--- config.mk ---
export PLATFORM = ihp-sg13g2
export DESIGN_NAME = muldiv_hilo_sequencer_flat
export DESIGN_NICKNAME = d
export VERILOG_FILES = /design/src/rtl/muldiv_hilo_if.sv /design/src/rtl/muldiv_hilo_sequencer.sv /design/src/flat_wrapper.sv
export SDC_FILE = /design/constraint.sdc
export NUM_CORES = 1
export LEC_CHECK = 0
export ABC_AREA = 0
export BUFFER_PORTS_ARGS = -buffer_cell sg13g2_buf_2
export CAP_MARGIN = 20
export CELL_PAD_IN_SITES_DETAIL_PLACEMENT = 1
export CELL_PAD_IN_SITES_GLOBAL_PLACEMENT = 1
export CORE_ASPECT_RATIO = 0.6
export CORE_MARGIN = 20
export CORE_UTILIZATION = 34
export DETAILED_ROUTE_END_ITERATION = 12
export PLACE_DENSITY_LB_ADDON = 0.2
export SETUP_SLACK_MARGIN = 0.5
export SYNTH_ARGS = -nofsm -noshare
export SYNTH_HDL_FRONTEND = slang
export SYNTH_SLANG_ARGS = --single-unit
--- constraint.sdc ---
create_clock -name clk -period 4.5 [get_ports clk]
set_clock_uncertainty 0.05 [all_clocks]
set_input_delay 0.9 -clock clk [delete_from_list [all_inputs] [get_ports clk]]
set_output_delay 0.9 -clock clk [all_outputs]
set_load 0.05 [all_outputs]
--- src/rtl/muldiv_hilo_if.sv ---
// -----------------------------------------------------------------------------
// muldiv_hilo_if
// Bundle between the EX stage and the multiply/divide HiLo sequencer.
//   start       EX holds a valid mul/div op this cycle
//   op          3'b000 MULT, 001 MULTU, 010 DIV, 011 DIVU, 100 MADD, 101 MSUB
//   a, b        rs / rt operands after forwarding
//   hilo_req    EX holds MFHI/MFLO this cycle
//   flush       synchronous cancel of the in-flight op
//   hilo_read   current {Hi,Lo}, consumed by MADD/MSUB only
//   busy        operation in flight
//   stall       freeze IF/ID/EX
//   hilo_en     one-cycle HiLo write strobe
//   hilo_write  {Hi,Lo} write data
//   done        one-cycle completion pulse, coincident with hilo_en
//   div_by_zero one-cycle pulse with hilo_en when the divisor was 0
// master = EX side, slave = sequencer.
// -----------------------------------------------------------------------------
interface muldiv_hilo_if #(
    parameter int WIDTH = 32
);
    logic                 start;
    logic [2:0]           op;
    logic [WIDTH-1:0]     a;
    logic [WIDTH-1:0]     b;
    logic                 hilo_req;
    logic                 flush;
    logic [2*WIDTH-1:0]   hilo_read;
    logic                 busy;
    logic                 stall;
    logic                 hilo_en;
    logic [2*WIDTH-1:0]   hilo_write;
    logic                 done;
    logic                 div_by_zero;

    modport master (
        output start, op, a, b, hilo_req, flush, hilo_read,
        input  busy, stall, hilo_en, hilo_write, done, div_by_zero
    );

    modport slave (
        input  start, op, a, b, hilo_req, flush, hilo_read,
        output busy, stall, hilo_en, hilo_write, done, div_by_zero
    );
endinterface

--- src/rtl/muldiv_hilo_sequencer.sv ---
// -----------------------------------------------------------------------------
// muldiv_hilo_sequencer
// Radix-2 multi-cycle multiply/divide unit that owns every write to HiLo.
// States IDLE -> MUL/DIV (WIDTH cycles) -> FIX (sign correction) -> WRITE.
// Ports:
//   clk    rising-edge clock
//   rst_n  asynchronous active-low reset
//   bus    muldiv_hilo_if.slave (see interface file for signal list)
// Optional feature macro: MULDIV_ACCUM_EN enables MADD/MSUB (op 100/101),
// which add/subtract the signed product to/from HiLo sampled at start.
// -----------------------------------------------------------------------------
module muldiv_hilo_sequencer #(
    parameter int WIDTH = 32
) (
    input  logic             clk,
    input  logic             rst_n,
    muldiv_hilo_if.slave     bus
);
    localparam int CW = $clog2(WIDTH);
    localparam logic [CW-1:0] LAST = CW'(WIDTH - 1);

    typedef enum logic [2:0] {
        IDLE  = 3'd0,
        MUL   = 3'd1,
        DIV   = 3'd2,
        FIX   = 3'd3,
        WRITE = 3'd4
    } state_t;

    state_t               state_r, state_n;
    logic [CW-1:0]        count_r;
    logic [WIDTH-1:0]     mag_a_r, mag_b_r, a_orig_r;
    logic [2*WIDTH-1:0]   acc_r;
    logic                 is_div_r, neg_res_r, neg_rem_r, dbz_r;
    logic [2*WIDTH-1:0]   hilo_write_r;
    logic                 hilo_en_r, done_r, dbz_out_r;

    logic                 op_valid_s, op_signed_s, op_div_s, op_acc_s, op_sub_s;
    logic                 accept_s, b_zero_s, sign_a_s, sign_b_s;
    logic [WIDTH-1:0]     mag_a_in_s, mag_b_in_s;
    logic [WIDTH:0]       mul_sum_s, div_shift_s, div_diff_s;
    logic                 div_fits_s;
    logic [2*WIDTH-1:0]   prod_s, fix_result_s;
    logic [WIDTH-1:0]     quo_s, rem_s;

`ifdef MULDIV_ACCUM_EN
    logic [2*WIDTH-1:0]   base_r;
    logic                 acc_op_r, sub_op_r;
`else
    logic                 unused_hilo_read_s;
    assign unused_hilo_read_s = ^bus.hilo_read;
`endif

    // Opcode decode: validity, signedness, divide and accumulate flavours
    always_comb begin
        op_valid_s  = 1'b0;
        op_signed_s = 1'b0;
        op_div_s    = 1'b0;
        op_acc_s    = 1'b0;
        op_sub_s    = 1'b0;
        case (bus.op)
            3'b000: begin op_valid_s = 1'b1; op_signed_s = 1'b1; end
            3'b001: begin op_valid_s = 1'b1; end
            3'b010: begin op_valid_s = 1'b1; op_signed_s = 1'b1; op_div_s = 1'b1; end
            3'b011: begin op_valid_s = 1'b1; op_div_s = 1'b1; end
`ifdef MULDIV_ACCUM_EN
            3'b100: begin op_valid_s = 1'b1; op_signed_s = 1'b1; op_acc_s = 1'b1; end
            3'b101: begin op_valid_s = 1'b1; op_signed_s = 1'b1; op_acc_s = 1'b1; op_sub_s = 1'b1; end
`endif
            default: begin
                op_valid_s = 1'b0;
            end
        endcase
    end

    assign accept_s   = bus.start & op_valid_s & ~bus.flush;
    assign b_zero_s   = (bus.b == {WIDTH{1'b0}});
    assign sign_a_s   = op_signed_s & bus.a[WIDTH-1];
    assign sign_b_s   = op_signed_s & bus.b[WIDTH-1];
    assign mag_a_in_s = sign_a_s ? ({WIDTH{1'b0}} - bus.a) : bus.a;
    assign mag_b_in_s = sign_b_s ? ({WIDTH{1'b0}} - bus.b) : bus.b;

    // Shift-add step: the upper half accumulates, product bits shift into the lower half
    assign mul_sum_s   = {1'b0, acc_r[2*WIDTH-1:WIDTH]} +
                         {1'b0, (mag_b_r[0] ? mag_a_r : {WIDTH{1'b0}})};
    // Restoring-divide step: remainder lives in the upper half, quotient bits enter the lower half
    assign div_shift_s = {acc_r[2*WIDTH-1:WIDTH], mag_a_r[WIDTH-1]};
    assign div_diff_s  = div_shift_s - {1'b0, mag_b_r};
    assign div_fits_s  = ~div_diff_s[WIDTH];

    assign quo_s  = acc_r[WIDTH-1:0];
    assign rem_s  = acc_r[2*WIDTH-1:WIDTH];
    assign prod_s = neg_res_r ? ({(2*WIDTH){1'b0}} - acc_r) : acc_r;

    // Sign correction of the magnitude result, divide-by-zero override and accumulate
    always_comb begin
        fix_result_s = prod_s;
        if (dbz_r) begin
            fix_result_s = {a_orig_r, {WIDTH{1'b1}}};
        end else if (is_div_r) begin
            fix_result_s = {(neg_rem_r ? ({WIDTH{1'b0}} - rem_s) : rem_s),
                            (neg_res_r ? ({WIDTH{1'b0}} - quo_s) : quo_s)};
        end else begin
`ifdef MULDIV_ACCUM_EN
            if (acc_op_r) begin
                fix_result_s = sub_op_r ? (base_r - prod_s) : (base_r + prod_s);
            end else begin
                fix_result_s = prod_s;
            end
`else
            fix_result_s = prod_s;
`endif
        end
    end

    // State register
    always_ff @(posedge clk or negedge rst_n) begin
        if (!rst_n) begin
            state_r <= IDLE;
        end else begin
            state_r <= state_n;
        end
    end

    // Next-state logic; flush cancels everything except the WRITE already committed
    always_comb begin
        state_n = state_r;
        case (state_r)
            IDLE: begin
                if (accept_s) begin
                    if (op_div_s) begin
                        state_n = b_zero_s ? FIX : DIV;
                    end else begin
                        state_n = MUL;
                    end
                end else begin
                    state_n = IDLE;
                end
            end
            MUL, DIV: begin
                if (bus.flush) begin
                    state_n = IDLE;
                end else if (count_r == LAST) begin
                    state_n = FIX;
                end else begin
                    state_n = state_r;
                end
            end
            FIX: begin
                if (bus.flush) begin
                    state_n = IDLE;
                end else begin
                    state_n = WRITE;
                end
            end
            WRITE:   state_n = IDLE;
            default: state_n = IDLE;
        endcase
    end

    // Operand capture, iteration datapath and registered result outputs
    always_ff @(posedge clk or negedge rst_n) begin
        if (!rst_n) begin
            count_r      <= {CW{1'b0}};
            mag_a_r      <= {WIDTH{1'b0}};
            mag_b_r      <= {WIDTH{1'b0}};
            a_orig_r     <= {WIDTH{1'b0}};
            acc_r        <= {(2*WIDTH){1'b0}};
            is_div_r     <= 1'b0;
            neg_res_r    <= 1'b0;
            neg_rem_r    <= 1'b0;
            dbz_r        <= 1'b0;
            hilo_write_r <= {(2*WIDTH){1'b0}};
            hilo_en_r    <= 1'b0;
            done_r       <= 1'b0;
            dbz_out_r    <= 1'b0;
`ifdef MULDIV_ACCUM_EN
            base_r       <= {(2*WIDTH){1'b0}};
            acc_op_r     <= 1'b0;
            sub_op_r     <= 1'b0;
`endif
        end else begin
            case (state_r)
                IDLE: begin
                    if (accept_s) begin
                        count_r   <= {CW{1'b0}};
                        mag_a_r   <= mag_a_in_s;
                        mag_b_r   <= mag_b_in_s;
                        a_orig_r  <= bus.a;
                        acc_r     <= {(2*WIDTH){1'b0}};
                        is_div_r  <= op_div_s;
                        neg_res_r <= sign_a_s ^ sign_b_s;
                        neg_rem_r <= sign_a_s;
                        dbz_r     <= op_div_s & b_zero_s;
`ifdef MULDIV_ACCUM_EN
                        base_r    <= bus.hilo_read;
                        acc_op_r  <= op_acc_s;
                        sub_op_r  <= op_sub_s;
`endif
                    end else begin
                        count_r <= count_r;
                    end
                end
                MUL: begin
                    acc_r   <= {mul_sum_s, acc_r[WIDTH-1:1]};
                    mag_b_r <= {1'b0, mag_b_r[WIDTH-1:1]};
                    count_r <= count_r + CW'(1'b1);
                end
                DIV: begin
                    acc_r   <= {(div_fits_s ? div_diff_s[WIDTH-1:0] : div_shift_s[WIDTH-1:0]),
                                acc_r[WIDTH-2:0], div_fits_s};
                    mag_a_r <= {mag_a_r[WIDTH-2:0], 1'b0};
                    count_r <= count_r + CW'(1'b1);
                end
                FIX: begin
                    if (!bus.flush) begin
                        hilo_write_r <= fix_result_s;
                        hilo_en_r    <= 1'b1;
                        done_r       <= 1'b1;
                        dbz_out_r    <= dbz_r;
                    end else begin
                        hilo_en_r    <= 1'b0;
                        done_r       <= 1'b0;
                        dbz_out_r    <= 1'b0;
                    end
                end
                WRITE: begin
                    hilo_en_r <= 1'b0;
                    done_r    <= 1'b0;
                    dbz_out_r <= 1'b0;
                end
                default: begin
                    hilo_en_r <= 1'b0;
                    done_r    <= 1'b0;
                    dbz_out_r <= 1'b0;
                end
            endcase
        end
    end

    assign bus.busy        = (state_r != IDLE);
    assign bus.stall       = bus.busy & (bus.start | bus.hilo_req);
    assign bus.hilo_en     = hilo_en_r;
    assign bus.done        = done_r;
    assign bus.div_by_zero = dbz_out_r;
    assign bus.hilo_write  = hilo_write_r;
endmodule

--- src/flat_wrapper.sv ---
// flat-port wrapper written by rule: the top's interface ports become plain ports
module muldiv_hilo_sequencer_flat 
#(
    parameter int WIDTH = 32
)
  (clk, rst_n, bus_start, bus_op, bus_a, bus_b, bus_hilo_req, bus_flush, bus_hilo_read, bus_busy, bus_stall, bus_hilo_en, bus_hilo_write, bus_done, bus_div_by_zero);
  muldiv_hilo_if #(.WIDTH(WIDTH)) bus_i ();
  input  logic clk;
  input  logic rst_n;
  input wire logic [$bits(bus_i.start)-1:0] bus_start;
  input wire logic [$bits(bus_i.op)-1:0] bus_op;
  input wire logic [$bits(bus_i.a)-1:0] bus_a;
  input wire logic [$bits(bus_i.b)-1:0] bus_b;
  input wire logic [$bits(bus_i.hilo_req)-1:0] bus_hilo_req;
  input wire logic [$bits(bus_i.flush)-1:0] bus_flush;
  input wire logic [$bits(bus_i.hilo_read)-1:0] bus_hilo_read;
  output wire logic [$bits(bus_i.busy)-1:0] bus_busy;
  output wire logic [$bits(bus_i.stall)-1:0] bus_stall;
  output wire logic [$bits(bus_i.hilo_en)-1:0] bus_hilo_en;
  output wire logic [$bits(bus_i.hilo_write)-1:0] bus_hilo_write;
  output wire logic [$bits(bus_i.done)-1:0] bus_done;
  output wire logic [$bits(bus_i.div_by_zero)-1:0] bus_div_by_zero;
  assign bus_i.start = bus_start;
  assign bus_i.op = bus_op;
  assign bus_i.a = bus_a;
  assign bus_i.b = bus_b;
  assign bus_i.hilo_req = bus_hilo_req;
  assign bus_i.flush = bus_flush;
  assign bus_i.hilo_read = bus_hilo_read;
  assign bus_busy = bus_i.busy;
  assign bus_stall = bus_i.stall;
  assign bus_hilo_en = bus_i.hilo_en;
  assign bus_hilo_write = bus_i.hilo_write;
  assign bus_done = bus_i.done;
  assign bus_div_by_zero = bus_i.div_by_zero;
  muldiv_hilo_sequencer #(.WIDTH(WIDTH)) u_core (.clk(clk), .rst_n(rst_n), .bus(bus_i));
endmodule
--- ihp-sg13g2_excerpts/config.mk ---
# Excerpt of ihp-sg13g2/config.mk
# A value set with ?= is a default, which the design's own settings replace.
export DONT_USE_CELLS += \
sg13g2_lgcp_1 \
sg13g2_sighold \
sg13g2_slgcp_1 \
sg13g2_dfrbp_2
export MIN_ROUTING_LAYER    ?= Metal2
export MAX_ROUTING_LAYER    ?= Metal5
--- ihp-sg13g2_excerpts/tech.lef ---
# Excerpt of ihp-sg13g2/lef/sg13g2_tech.lef
LAYER Metal1
  TYPE ROUTING ;
  DIRECTION HORIZONTAL ;
  PITCH 0.42 ;
  WIDTH 0.16 ;
END Metal1
LAYER Metal2
  TYPE ROUTING ;
  DIRECTION VERTICAL ;
  PITCH 0.48 ;
  WIDTH 0.20 ;
END Metal2
LAYER Metal3
  TYPE ROUTING ;
  DIRECTION HORIZONTAL ;
  PITCH 0.42 ;
  WIDTH 0.20 ;
END Metal3
LAYER Metal4
  TYPE ROUTING ;
  DIRECTION VERTICAL ;
  PITCH 0.48 ;
  WIDTH 0.20 ;
END Metal4
LAYER Metal5
  TYPE ROUTING ;
  DIRECTION HORIZONTAL ;
  PITCH 0.42 ;
  WIDTH 0.20 ;
END Metal5
# Excerpt of ihp-sg13g2/lef/sg13g2_stdcell.lef
SITE CoreSite
  CLASS CORE ;
  SIZE 0.48 BY 3.78 ;
END CoreSite
--- ihp-sg13g2_excerpts/setRC.tcl ---
# Excerpt of ihp-sg13g2/setRC.tcl
# Resistance in kohm and capacitance in pF, per um of wire. Final timing uses extracted values instead.
set_layer_rc -layer Metal2 -resistance 2.53519E-03 -capacitance 1.69121E-04
set_layer_rc -layer Metal3 -resistance 1.54329E-03 -capacitance 1.82832E-04
set_layer_rc -layer Metal4 -resistance 6.31424E-04 -capacitance 1.66454E-04
set_layer_rc -layer Metal5 -resistance 6.84051E-04 -capacitance 8.57431E-05
set_wire_rc -signal -resistance 2.07259E-03 -capacitance 1.73072E-04
set_wire_rc -clock -resistance 2.48603E-03 -capacitance 1.44812E-04
--- ihp-sg13g2_excerpts/cells.lib ---
/* An excerpt, not the whole library; the values are those that the flow read. Cells: for some kinds
   of gate, the type with the most total area after synthesis. Some cells of the worst setup path
   after synthesis are included. Delay tables are given for some arcs of that path, cut to the rows
   and columns near its slews and loads. Of an arc's conditions, only those that set its delay on
   the path are kept. Everything else is left out. */
/* ihp-sg13g2/lib/sg13g2_stdcell_typ_1p20V_25C.lib */
library (sg13g2_stdcell_typ_1p20V_25C) {
  delay_model : table_lookup;
  capacitive_load_unit (1,pf);
  leakage_power_unit : "1pW";
  time_unit : "1ns";
  voltage_unit : "1V";
  nom_temperature : 25;
  nom_voltage : 1.2;
  operating_conditions (sg13g2_stdcell_typ_1p20V_25C) {
    process : 1;
    temperature : 25;
    voltage : 1.2;
  }
  lu_table_template (TIMING_DELAY_7x7ds1) {
    variable_1 : input_net_transition;
    variable_2 : total_output_net_capacitance;
  }
  cell (sg13g2_and4_1) {
    area : 14.5152;
    pin (X) {
      direction : "output";
      function : "(A*B*C*D)";
      max_capacitance : 0.3;
      timing () {
        related_pin : "C";
        timing_sense : positive_unate;
        timing_type : combinational;
        cell_rise (TIMING_DELAY_7x7ds1) {
          index_1 ("0.0966, 0.174, 0.3294");
          index_2 ("0.001, 0.0234, 0.039");
          values ( \
            "0.163985, 0.247489, 0.292928", \
            "0.185561, 0.270213, 0.315775", \
            "0.219531, 0.307341, 0.353256" \
          );
        }
      }
    }
    pin (A) {
      direction : "input";
      capacitance : 0.00236977;
      rise_capacitance : 0.0023564;
      fall_capacitance : 0.00238314;
    }
    pin (B) {
      direction : "input";
      capacitance : 0.00249579;
      rise_capacitance : 0.00253026;
      fall_capacitance : 0.00246131;
    }
    pin (C) {
      direction : "input";
      capacitance : 0.00249119;
      rise_capacitance : 0.00253497;
      fall_capacitance : 0.00244741;
    }
    pin (D) {
      direction : "input";
      capacitance : 0.00249915;
      rise_capacitance : 0.00255237;
      fall_capacitance : 0.00244592;
    }
  }
  cell (sg13g2_buf_1) {
    area : 7.2576;
    pin (X) {
      direction : "output";
      function : "A";
      max_capacitance : 0.3;
      timing () {
        related_pin : "A";
        timing_sense : positive_unate;
        timing_type : combinational;
        cell_fall (TIMING_DELAY_7x7ds1) {
          index_1 ("0.0186, 0.0966");
          index_2 ("0.001, 0.0234");
          values ( \
            "0.0526983, 0.107891", \
            "0.0854813, 0.142136" \
          );
        }
      }
    }
    pin (A) {
      direction : "input";
      capacitance : 0.00226339;
      rise_capacitance : 0.00229273;
      fall_capacitance : 0.00223405;
    }
  }
  cell (sg13g2_dfrbpq_1) {
    area : 48.9888;
    cell_leakage_power : 510.516;
    pin (Q) {
      direction : "output";
      function : "IQ";
      max_capacitance : 0.3;
    }
    pin (CLK) {
      direction : "input";
      capacitance : 0.00276968;
      rise_capacitance : 0.00296935;
      fall_capacitance : 0.00253673;
    }
    pin (D) {
      direction : "input";
      capacitance : 0.00141962;
      rise_capacitance : 0.00140953;
      fall_capacitance : 0.00142972;
    }
    pin (RESET_B) {
      direction : "input";
      capacitance : 0.00508666;
      rise_capacitance : 0.00509659;
      fall_capacitance : 0.00507838;
    }
    ff (IQ,IQN) {
      clear : "RESET_B'";
      clocked_on : "CLK";
      next_state : "D";
    }
  }
  cell (sg13g2_nand2_1) {
    area : 7.2576;
    cell_leakage_power : 81.2456;
    pin (Y) {
      direction : "output";
      function : "!(A*B)";
      max_capacitance : 0.3;
    }
    pin (A) {
      direction : "input";
      capacitance : 0.00288593;
      rise_capacitance : 0.00292764;
      fall_capacitance : 0.00284422;
    }
    pin (B) {
      direction : "input";
      capacitance : 0.00297812;
      rise_capacitance : 0.00309603;
      fall_capacitance : 0.0028602;
    }
  }
  cell (sg13g2_nor2_1) {
    area : 7.2576;
    pin (Y) {
      direction : "output";
      function : "!(A+B)";
      max_capacitance : 0.3;
      timing () {
        related_pin : "B";
        timing_sense : negative_unate;
        timing_type : combinational;
        cell_rise (TIMING_DELAY_7x7ds1) {
          index_1 ("0.0186, 0.0966, 0.174");
          index_2 ("0.001, 0.0234, 0.039");
          values ( \
            "0.0354437, 0.167884, 0.257977", \
            "0.0583183, 0.203188, 0.293381", \
            "0.0706742, 0.236449, 0.327929" \
          );
        }
      }
    }
    pin (A) {
      direction : "input";
      capacitance : 0.00304068;
      rise_capacitance : 0.00301218;
      fall_capacitance : 0.00306918;
    }
    pin (B) {
      direction : "input";
      capacitance : 0.00291906;
      rise_capacitance : 0.00299277;
      fall_capacitance : 0.00284534;
    }
  }
  cell (sg13g2_o21ai_1) {
    area : 9.072;
    cell_leakage_power : 126.64;
    pin (Y) {
      direction : "output";
      function : "!((A1+A2)*B1)";
      max_capacitance : 0.3;
    }
    pin (A1) {
      direction : "input";
      capacitance : 0.00337155;
      rise_capacitance : 0.00346418;
      fall_capacitance : 0.00327892;
    }
    pin (A2) {
      direction : "input";
      capacitance : 0.0033406;
      rise_capacitance : 0.00352754;
      fall_capacitance : 0.00315366;
    }
    pin (B1) {
      direction : "input";
      capacitance : 0.00320963;
      rise_capacitance : 0.00329962;
      fall_capacitance : 0.00311964;
    }
  }
  cell (sg13g2_xnor2_1) {
    area : 14.5152;
    cell_leakage_power : 194.767;
    pin (Y) {
      direction : "output";
      function : "!(A^B)";
      max_capacitance : 0.3;
      timing () {
        related_pin : "B";
        timing_sense : positive_unate;
        timing_type : combinational;
        when : "A";
        cell_fall (TIMING_DELAY_7x7ds1) {
          index_1 ("0.0186, 0.0966");
          index_2 ("0.001, 0.0234");
          values ( \
            "0.0719399, 0.16319", \
            "0.103958, 0.197621" \
          );
        }
      }
    }
    pin (A) {
      direction : "input";
      capacitance : 0.00562179;
      rise_capacitance : 0.00565498;
      fall_capacitance : 0.0055886;
    }
    pin (B) {
      direction : "input";
      capacitance : 0.00508831;
      rise_capacitance : 0.00510961;
      fall_capacitance : 0.00506701;
    }
  }
}
# Word-level counts from Yosys, hierarchy flattened
# Cells that the tools add are included.
# op_classes
addsub	8
bitwise	10
mux	31
reduce_logical	19
n_eq_ne	9
# ops
cell	n
32-bit 2-to-1 mux	8
64-bit 2-to-1 mux	4
64-bit one-hot mux with 3 select lines	1
32-bit one-hot mux with 2 select lines	2
1-bit by 32-bit subtractor with 32-bit output (first input constant)	4
1-bit by 64-bit subtractor with 64-bit output (first input constant)	1
32-bit by 32-bit adder with 33-bit output	1
33-bit by 32-bit subtractor with 33-bit output	1
32-bit logical NOT	1
3-bit 2-to-1 mux	5
3-bit by 2-bit == test with 1-bit output (second input constant)	4
2-bit AND reduction	6
5-bit one-hot mux with 2 select lines	1
3-bit one-hot mux with 3 select lines	1
1-bit bitwise AND	6
3-bit by 1-bit == test with 1-bit output (second input constant)	2
3-bit logical NOT	2
1-bit 2-to-1 mux	6
2-bit nonzero test	3
3-bit nonzero test	2
2-bit OR reduction	3
5-bit by 1-bit adder with 5-bit output (second input constant)	1
5-bit == test (second input constant)	1
5-bit 2-to-1 mux	1
8 further kinds	10
# word_totals
register_bits	238

# Depth between registers and ports, before layout
# logic_depth
ltp_word	7
depth_mapped	27
ltp_nobuf	19

# Worst setup path before layout
# No wires, ideal clock.
# synth_path
kind	input to register
from	in bus_a[1]
to	reg u_core.mag_a_r[30]
arrival_ps	3312
setup_slack_ps	1010
setup_time_ps	128
stages	22
path_cell_list	buf_4 nor4_1 and4_1 nand2b_1 nor2_1 nand3b_1 or2_1 buf_1 nor4_1 nor2b_1 nor2b_1 nand2b_1 or3_1 buf_1 nor3_1 nand2b_1 nor3_1 nand2b_1 nor3_1 nor2_1 xnor2_1 o21ai_1
# synth_via
elab_chain_cells	4
# synth_lines
item	line	text
from (decl)	flat_wrapper.sv:12	input wire logic [$bits(bus_i.a)-1:0] bus_a;
1-bit by 32-bit subtractor with 32-bit output	muldiv_hilo_sequencer.sv:80	assign mag_a_in_s = sign_a_s ? ({WIDTH{1'b0}} - bus.a) : bus.a;
32-bit 2-to-1 mux	muldiv_hilo_sequencer.sv:80	
32-bit 2-to-1 mux	muldiv_hilo_sequencer.sv:185	if (accept_s) begin
32-bit one-hot mux with 2 select lines	muldiv_hilo_sequencer.sv:183	case (state_r)
to (signal assigned)	muldiv_hilo_sequencer.sv:165	mag_a_r <= {WIDTH{1'b0}};
to (signal assigned)	muldiv_hilo_sequencer.sv:187	mag_a_r <= mag_a_in_s;
to (signal assigned)	muldiv_hilo_sequencer.sv:212	mag_a_r <= {mag_a_r[WIDTH-2:0], 1'b0};
to (decl)	muldiv_hilo_sequencer.sv:32	logic [WIDTH-1:0] mag_a_r, mag_b_r, a_orig_r;
# Every way passes these cells. The select of a mux whose other input is x is not followed.
# A chain may end at the register's enable or synchronous reset.

# Final worst setup path
# layout_path
from	in bus_a[1]
to	reg u_core.mag_a_r[31]
# The elaborated chain is that of the path after synthesis.

# The excerpt's cells in the synthesized netlist
# synth_cells_by_type
cell_type	n	area_um2
dfrbpq_1	238	11659.3
xnor2_1	165	2395.0
o21ai_1	239	2168.2
nand2_1	285	2068.4
buf_1	228	1654.7
nor2_1	147	1066.9
and4_1	5	72.6
types not in the excerpt (31)	915	9774.9
all cells	2222	30860.0

# Slew, load and delay along the worst setup path after synthesis
# No wires, ideal clock.
# synth_launch
kind	input to register
port_arrival_ns	0.9000
# synth_path_arcs
cell_type	arc	edge_in_out	in_slew_ns	fanout	load_cap_pF	arc_delay_ns	t_out_ns
buf_4	A->X	fall->fall	0.0000	5	0.0178	0.0651	0.9651
nor4_1	A->Y	fall->rise	0.0280	3	0.0081	0.2037	1.1688
and4_1	C->X	rise->rise	0.1965	2	0.0061	0.2100	1.3788
nand2b_1	B->Y	rise->fall	0.0529	2	0.0057	0.0691	1.4479
nor2_1	B->Y	fall->rise	0.0505	3	0.0092	0.0952	1.5432
nand3b_1	B->Y	rise->fall	0.0980	2	0.0051	0.1079	1.6511
or2_1	B->X	fall->fall	0.0766	1	0.0022	0.1134	1.7645
buf_1	A->X	fall->fall	0.0269	4	0.0116	0.0823	1.8468
nor4_1	D->Y	fall->rise	0.0454	2	0.0053	0.1313	1.9781
nor2b_1	B_N->Y	rise->rise	0.1522	2	0.0053	0.1461	2.1242
nor2b_1	B_N->Y	rise->rise	0.0636	2	0.0061	0.1214	2.2456
nand2b_1	B->Y	rise->fall	0.0695	3	0.0083	0.0866	2.3322
or3_1	C->X	fall->fall	0.0659	1	0.0022	0.1342	2.4664
buf_1	A->X	fall->fall	0.0323	3	0.0088	0.0779	2.5442
nor3_1	C->Y	fall->rise	0.0376	2	0.0061	0.1074	2.6516
nand2b_1	B->Y	rise->fall	0.1179	3	0.0088	0.1040	2.7556
nor3_1	C->Y	fall->rise	0.0737	2	0.0061	0.1194	2.8750
nand2b_1	B->Y	rise->fall	0.1222	3	0.0088	0.1052	2.9802
nor3_1	C->Y	fall->rise	0.0742	2	0.0053	0.1118	3.0920
nor2_1	B->Y	rise->fall	0.1123	1	0.0051	0.0603	3.1523
xnor2_1	B->Y	fall->fall	0.0407	1	0.0032	0.0898	3.2421
o21ai_1	A2->Y	fall->rise	0.0410	1	0.0014	0.0698	3.3120
# synth_path_end
arrival_ns	3.3120
t_required_ns	4.3217
setup_slack_ns	1.0097

==> summary.txt <==
Power
  • Power Density: 301 nW/um^2
  • Power Total: 0.0101 W
  • VDD IR-drop max: 12.8 mV
  • Lkg Pwr: 3480 nW

Yosys
  • Synthesis warning total: 1
  • Most instantiated cells after synthesis: nand2_1 (285), o21ai_1 (239), dfrbpq_1 (238)
  • Yosys reg bits: 238
  • Dominant cell type by area after synthesis: dfrbpq_1
  • Cell with the most instances after synthesis: nand2_1
  • Yosys top cell area share: between 30 and 40%
  • Main synth FF type: dfrbpq_1
  • Yosys cell types: 38
  • Post-synth net total: 2358
  • Cells after synthesis: approximately 2200
  • Sequential area share after synthesis: 37.8%
  • Mapped cell area: 30900 sq um
  • Syn avg cell area: 13.9 sq um
  • Largest cells by area after synthesis: dfrbpq_1 (38%), xnor2_1 (7.8%), o21ai_1 (7.0%)

STA
  • Max-fanout violation count: 0
  • Setup WS post-layout: roughly 0.77 ns
  • Final setup vio count: 0
  • Slew Viols, Final: 0
  • Period utilization: 82.9%
  • Slew HR: 78.5%
  • Sum Neg Setup Slack: 0 ns
  • Fmax: 268 MHz
  • Final Critical Period: 3.73 ns
  • Hold Violations, Final: 0
  • RSZ-0062 raised after global routing: yes
  • Worst Max-Slew Pin Slew: between 0.5 and 0.6 ns

Global route
  • Total gr overflow: 0
  • First-pass GRT wire length: 117000 um
  • Vias in the first global route: 16400
  • Initial antenna violation count: 0
  • GRT Total Usage: 8.37%
  • Pin count of the biggest net entering global routing: 9

Clocking
  • Clk Latency, worst-skew pair: 0.27 ns
  • Hold-fix buffers at CTS: 0
  • TritonCTS clock tree: done
  • Reg clk slew, reported paths: 0.02 ns
  • Clock H-tree levels: 3
  • CTS sink count: 238
  • Total CTS buffers: 39
  • Maximum root-to-sink buffer count: 3
  • Root buffer cell: buf_16

Worst setup path
  • Crit end category: register
  • CP max FO: 5
  • Slowest CP cell: and4_1
  • CP Depth: 21
  • Crit-path max cell delay: 0.24 ns
  • Worst path cell trace: buf_2, nor4_2, and4_1, nand2b_1, nor2_2, nand3b_1, or2_1, nor4_2, nor2b_1, nor2b_1, nand2b_1, or3_1, nor3_1, nand2b_1, buf_4, nor3_1, nand2b_1, nor3_2, nor2b_1, nor2b_1, o21ai_1
  • Top delay family on crit path: simple AND/OR/NAND/NOR gates
  • Buffer and inverter count on the worst path: 2
  • Arrival time at the worst endpoint: 3.81 ns
  • Kind of critical path: in2reg
  • Worst r2r path cells: 21
  • Crit start category: primary input
  • WP data required: 4.58 ns

Final layout
  • # diodes: 0
  • Final #Nets: 2492
  • P&R area growth vs syn: 8.51%
  • Share of post-route cells with drive strength above 1: 11.1%
  • Fillcell total: 6466

Floorplanning
  • # rows: 61
  • Initial Utilization: 34.4%
  • DIE AREA: 117000 sq um
  • Die Ht: 273 um
  • Num ports: 205
  • Chip Width: 429 um
  • TAP cells: 0
  • Core Area: approximately 90000 sq um

Place
  • DPL Wire Length: 61000 um
  • GP Congestion: 0.475
  • Pre-CTS setup slack: around 0.15 ns
  • Port-buffer cells: 140

Routing
  • Total number of vias: approximately 15000
  • Drt via density: about 6.4
  • DRC: 0
  • Drt first pass iters: 5
  • Final wirelength: between 70000 and 80000 um
  • Routed length per instance: 32.3 um
  • DRT antenna net count: 0
  • DR iter-0 viols: roughly 580

Flow run
  • Max-cap violation count: 0

Status
  • Status: finished clean

Min path
  • Hold Path Stages: 2
  • Hold Path Class: reg2reg
## power breakdown
part	switching [W]	internal (W)	total (W)
clock	0.000695	0.00133	0.00203
sequential	0.000427	0.00362	0.00405
combinational	0.00237	0.00162	0.00400
total	0.00350	0.00657	0.0101
## what timing repair did
| action | in CTS | in global routing |
|---|---|---|
| setup buffers | 5 | 27 |
| pin swaps | 5 | 26 |
| setup endpoints to repair | 44 | 61 |
| resized for setup | 3 | 21 |
## tightest hold or removal path, cell delays in order (launching register included)
cell and delay [ns]:
dfrbpq_1 0.17, nand2_1 0.04, o21ai_1 0.04
## final timing paths
check,slack [ns],from,end
min in group asynchronous,0.98,rst_n,u_core.a_orig_r[26]$_DFFE_PN0P_
worst max register to register,0.79,u_core.acc_r[0]$_DFFE_PN0P_,u_core.bus.hilo_write[42]$_DFFE_PN0P_
max in group asynchronous,2.54,rst_n,u_core.bus.hilo_write[25]$_DFFE_PN0P_
worst min register to register,0.23,u_core.bus.hilo_write[42]$_DFFE_PN0P_,u_core.bus.hilo_write[42]$_DFFE_PN0P_
worst max-delay path,0.77,bus_a[1],u_core.mag_a_r[31]$_DFFE_PN0P_
worst min-delay path,0.23,u_core.bus.hilo_write[42]$_DFFE_PN0P_,u_core.bus.hilo_write[42]$_DFFE_PN0P_
## placed cells by master, fill, tap and decap left out, types with 10 or more instances in the layout
master / Yosys / routed
a21oi_1: 110 / 109
and3_1: 11 / 11
nand3_1: 50 / 50
nand2b_1: 38 / 37
nor4_2: 8 / 16
buf_16: 3 / 41
xnor2_1: 165 / 165
xor2_1: 76 / 76
nor2_1: 147 / 146
a22oi_1: 173 / 173
nand4_1: 15 / 15
or2_1: 19 / 19
nor2b_1: 27 / 27
nor4_1: 18 / 10
a221oi_1: 19 / 19
buf_2: 34 / 155
mux2_1: 32 / 32
a21o_1: 26 / 25
nor2_2: 20 / 21
o21ai_1: 239 / 239
dfrbpq_1: 238 / 233
nand2_1: 285 / 285
buf_1: 228 / 223
and2_1: 35 / 35
inv_1: 110 / 108
nor3_1: 33 / 32
## logic make-up (layout without fill, tap and decap cells)
group                     Yosys count  count (layout)  synth area share, %
buffers and inverters             402             537                 10.1
muxes                              32              32                 1.88
DFF                               238             238                 37.8
and+or+nand+nor                   739             739                 20.4
xor gates and xnor gates          241             241                 11.3
AOI/OAI and AO/OA                 570             570                 18.4
## cell type report
class	count	area (sq um)	area share, %
inverter	111	610	1.82
sequential	238	11700	34.8
clock inverter	1	7.26	0.0217
timing repair buffer	384	3150	9.40
clock buffer	41	1860	5.55
multi-input combinational	1582	16200	48.4
## registers in the layout (all words and copies together) (netlist names)
name and count:
u_core.acc_r 64, u_core.bus.hilo_write 64, u_core.a_orig_r 32, u_core.mag_a_r 32, u_core.mag_b_r 32, u_core.count_r 5
u_core.state_r 3, u_core.bus.div_by_zero 1, u_core.bus.hilo_en 1, u_core.dbz_r 1, u_core.is_div_r 1, u_core.neg_rem_r 1
u_core.neg_res_r 1
## stage by stage
stage	hold slack [ns]	area, sq um	std cells	util [%]
after floorplan	0.214	30900	2222	-
after global placement	0.226	31200	2283	34.8
after detailed placement	0.230	31200	2283	34.8
after CTS	0.235	33200	2330	37.0
after global routing	0.250	33500	2357	37.4
final	0.231	33500	2357	37.4
## routing by layer
| layer | track usage (%) | routed length [um] |
|---|---|---|
| Metal3 | 14.8 | 36600 |
| Metal5 | 0 | 0 |
| Metal4 | 0 | 818 |
| Metal2 | 19.2 | 38600 |
(Power assumes the default switching activity.)
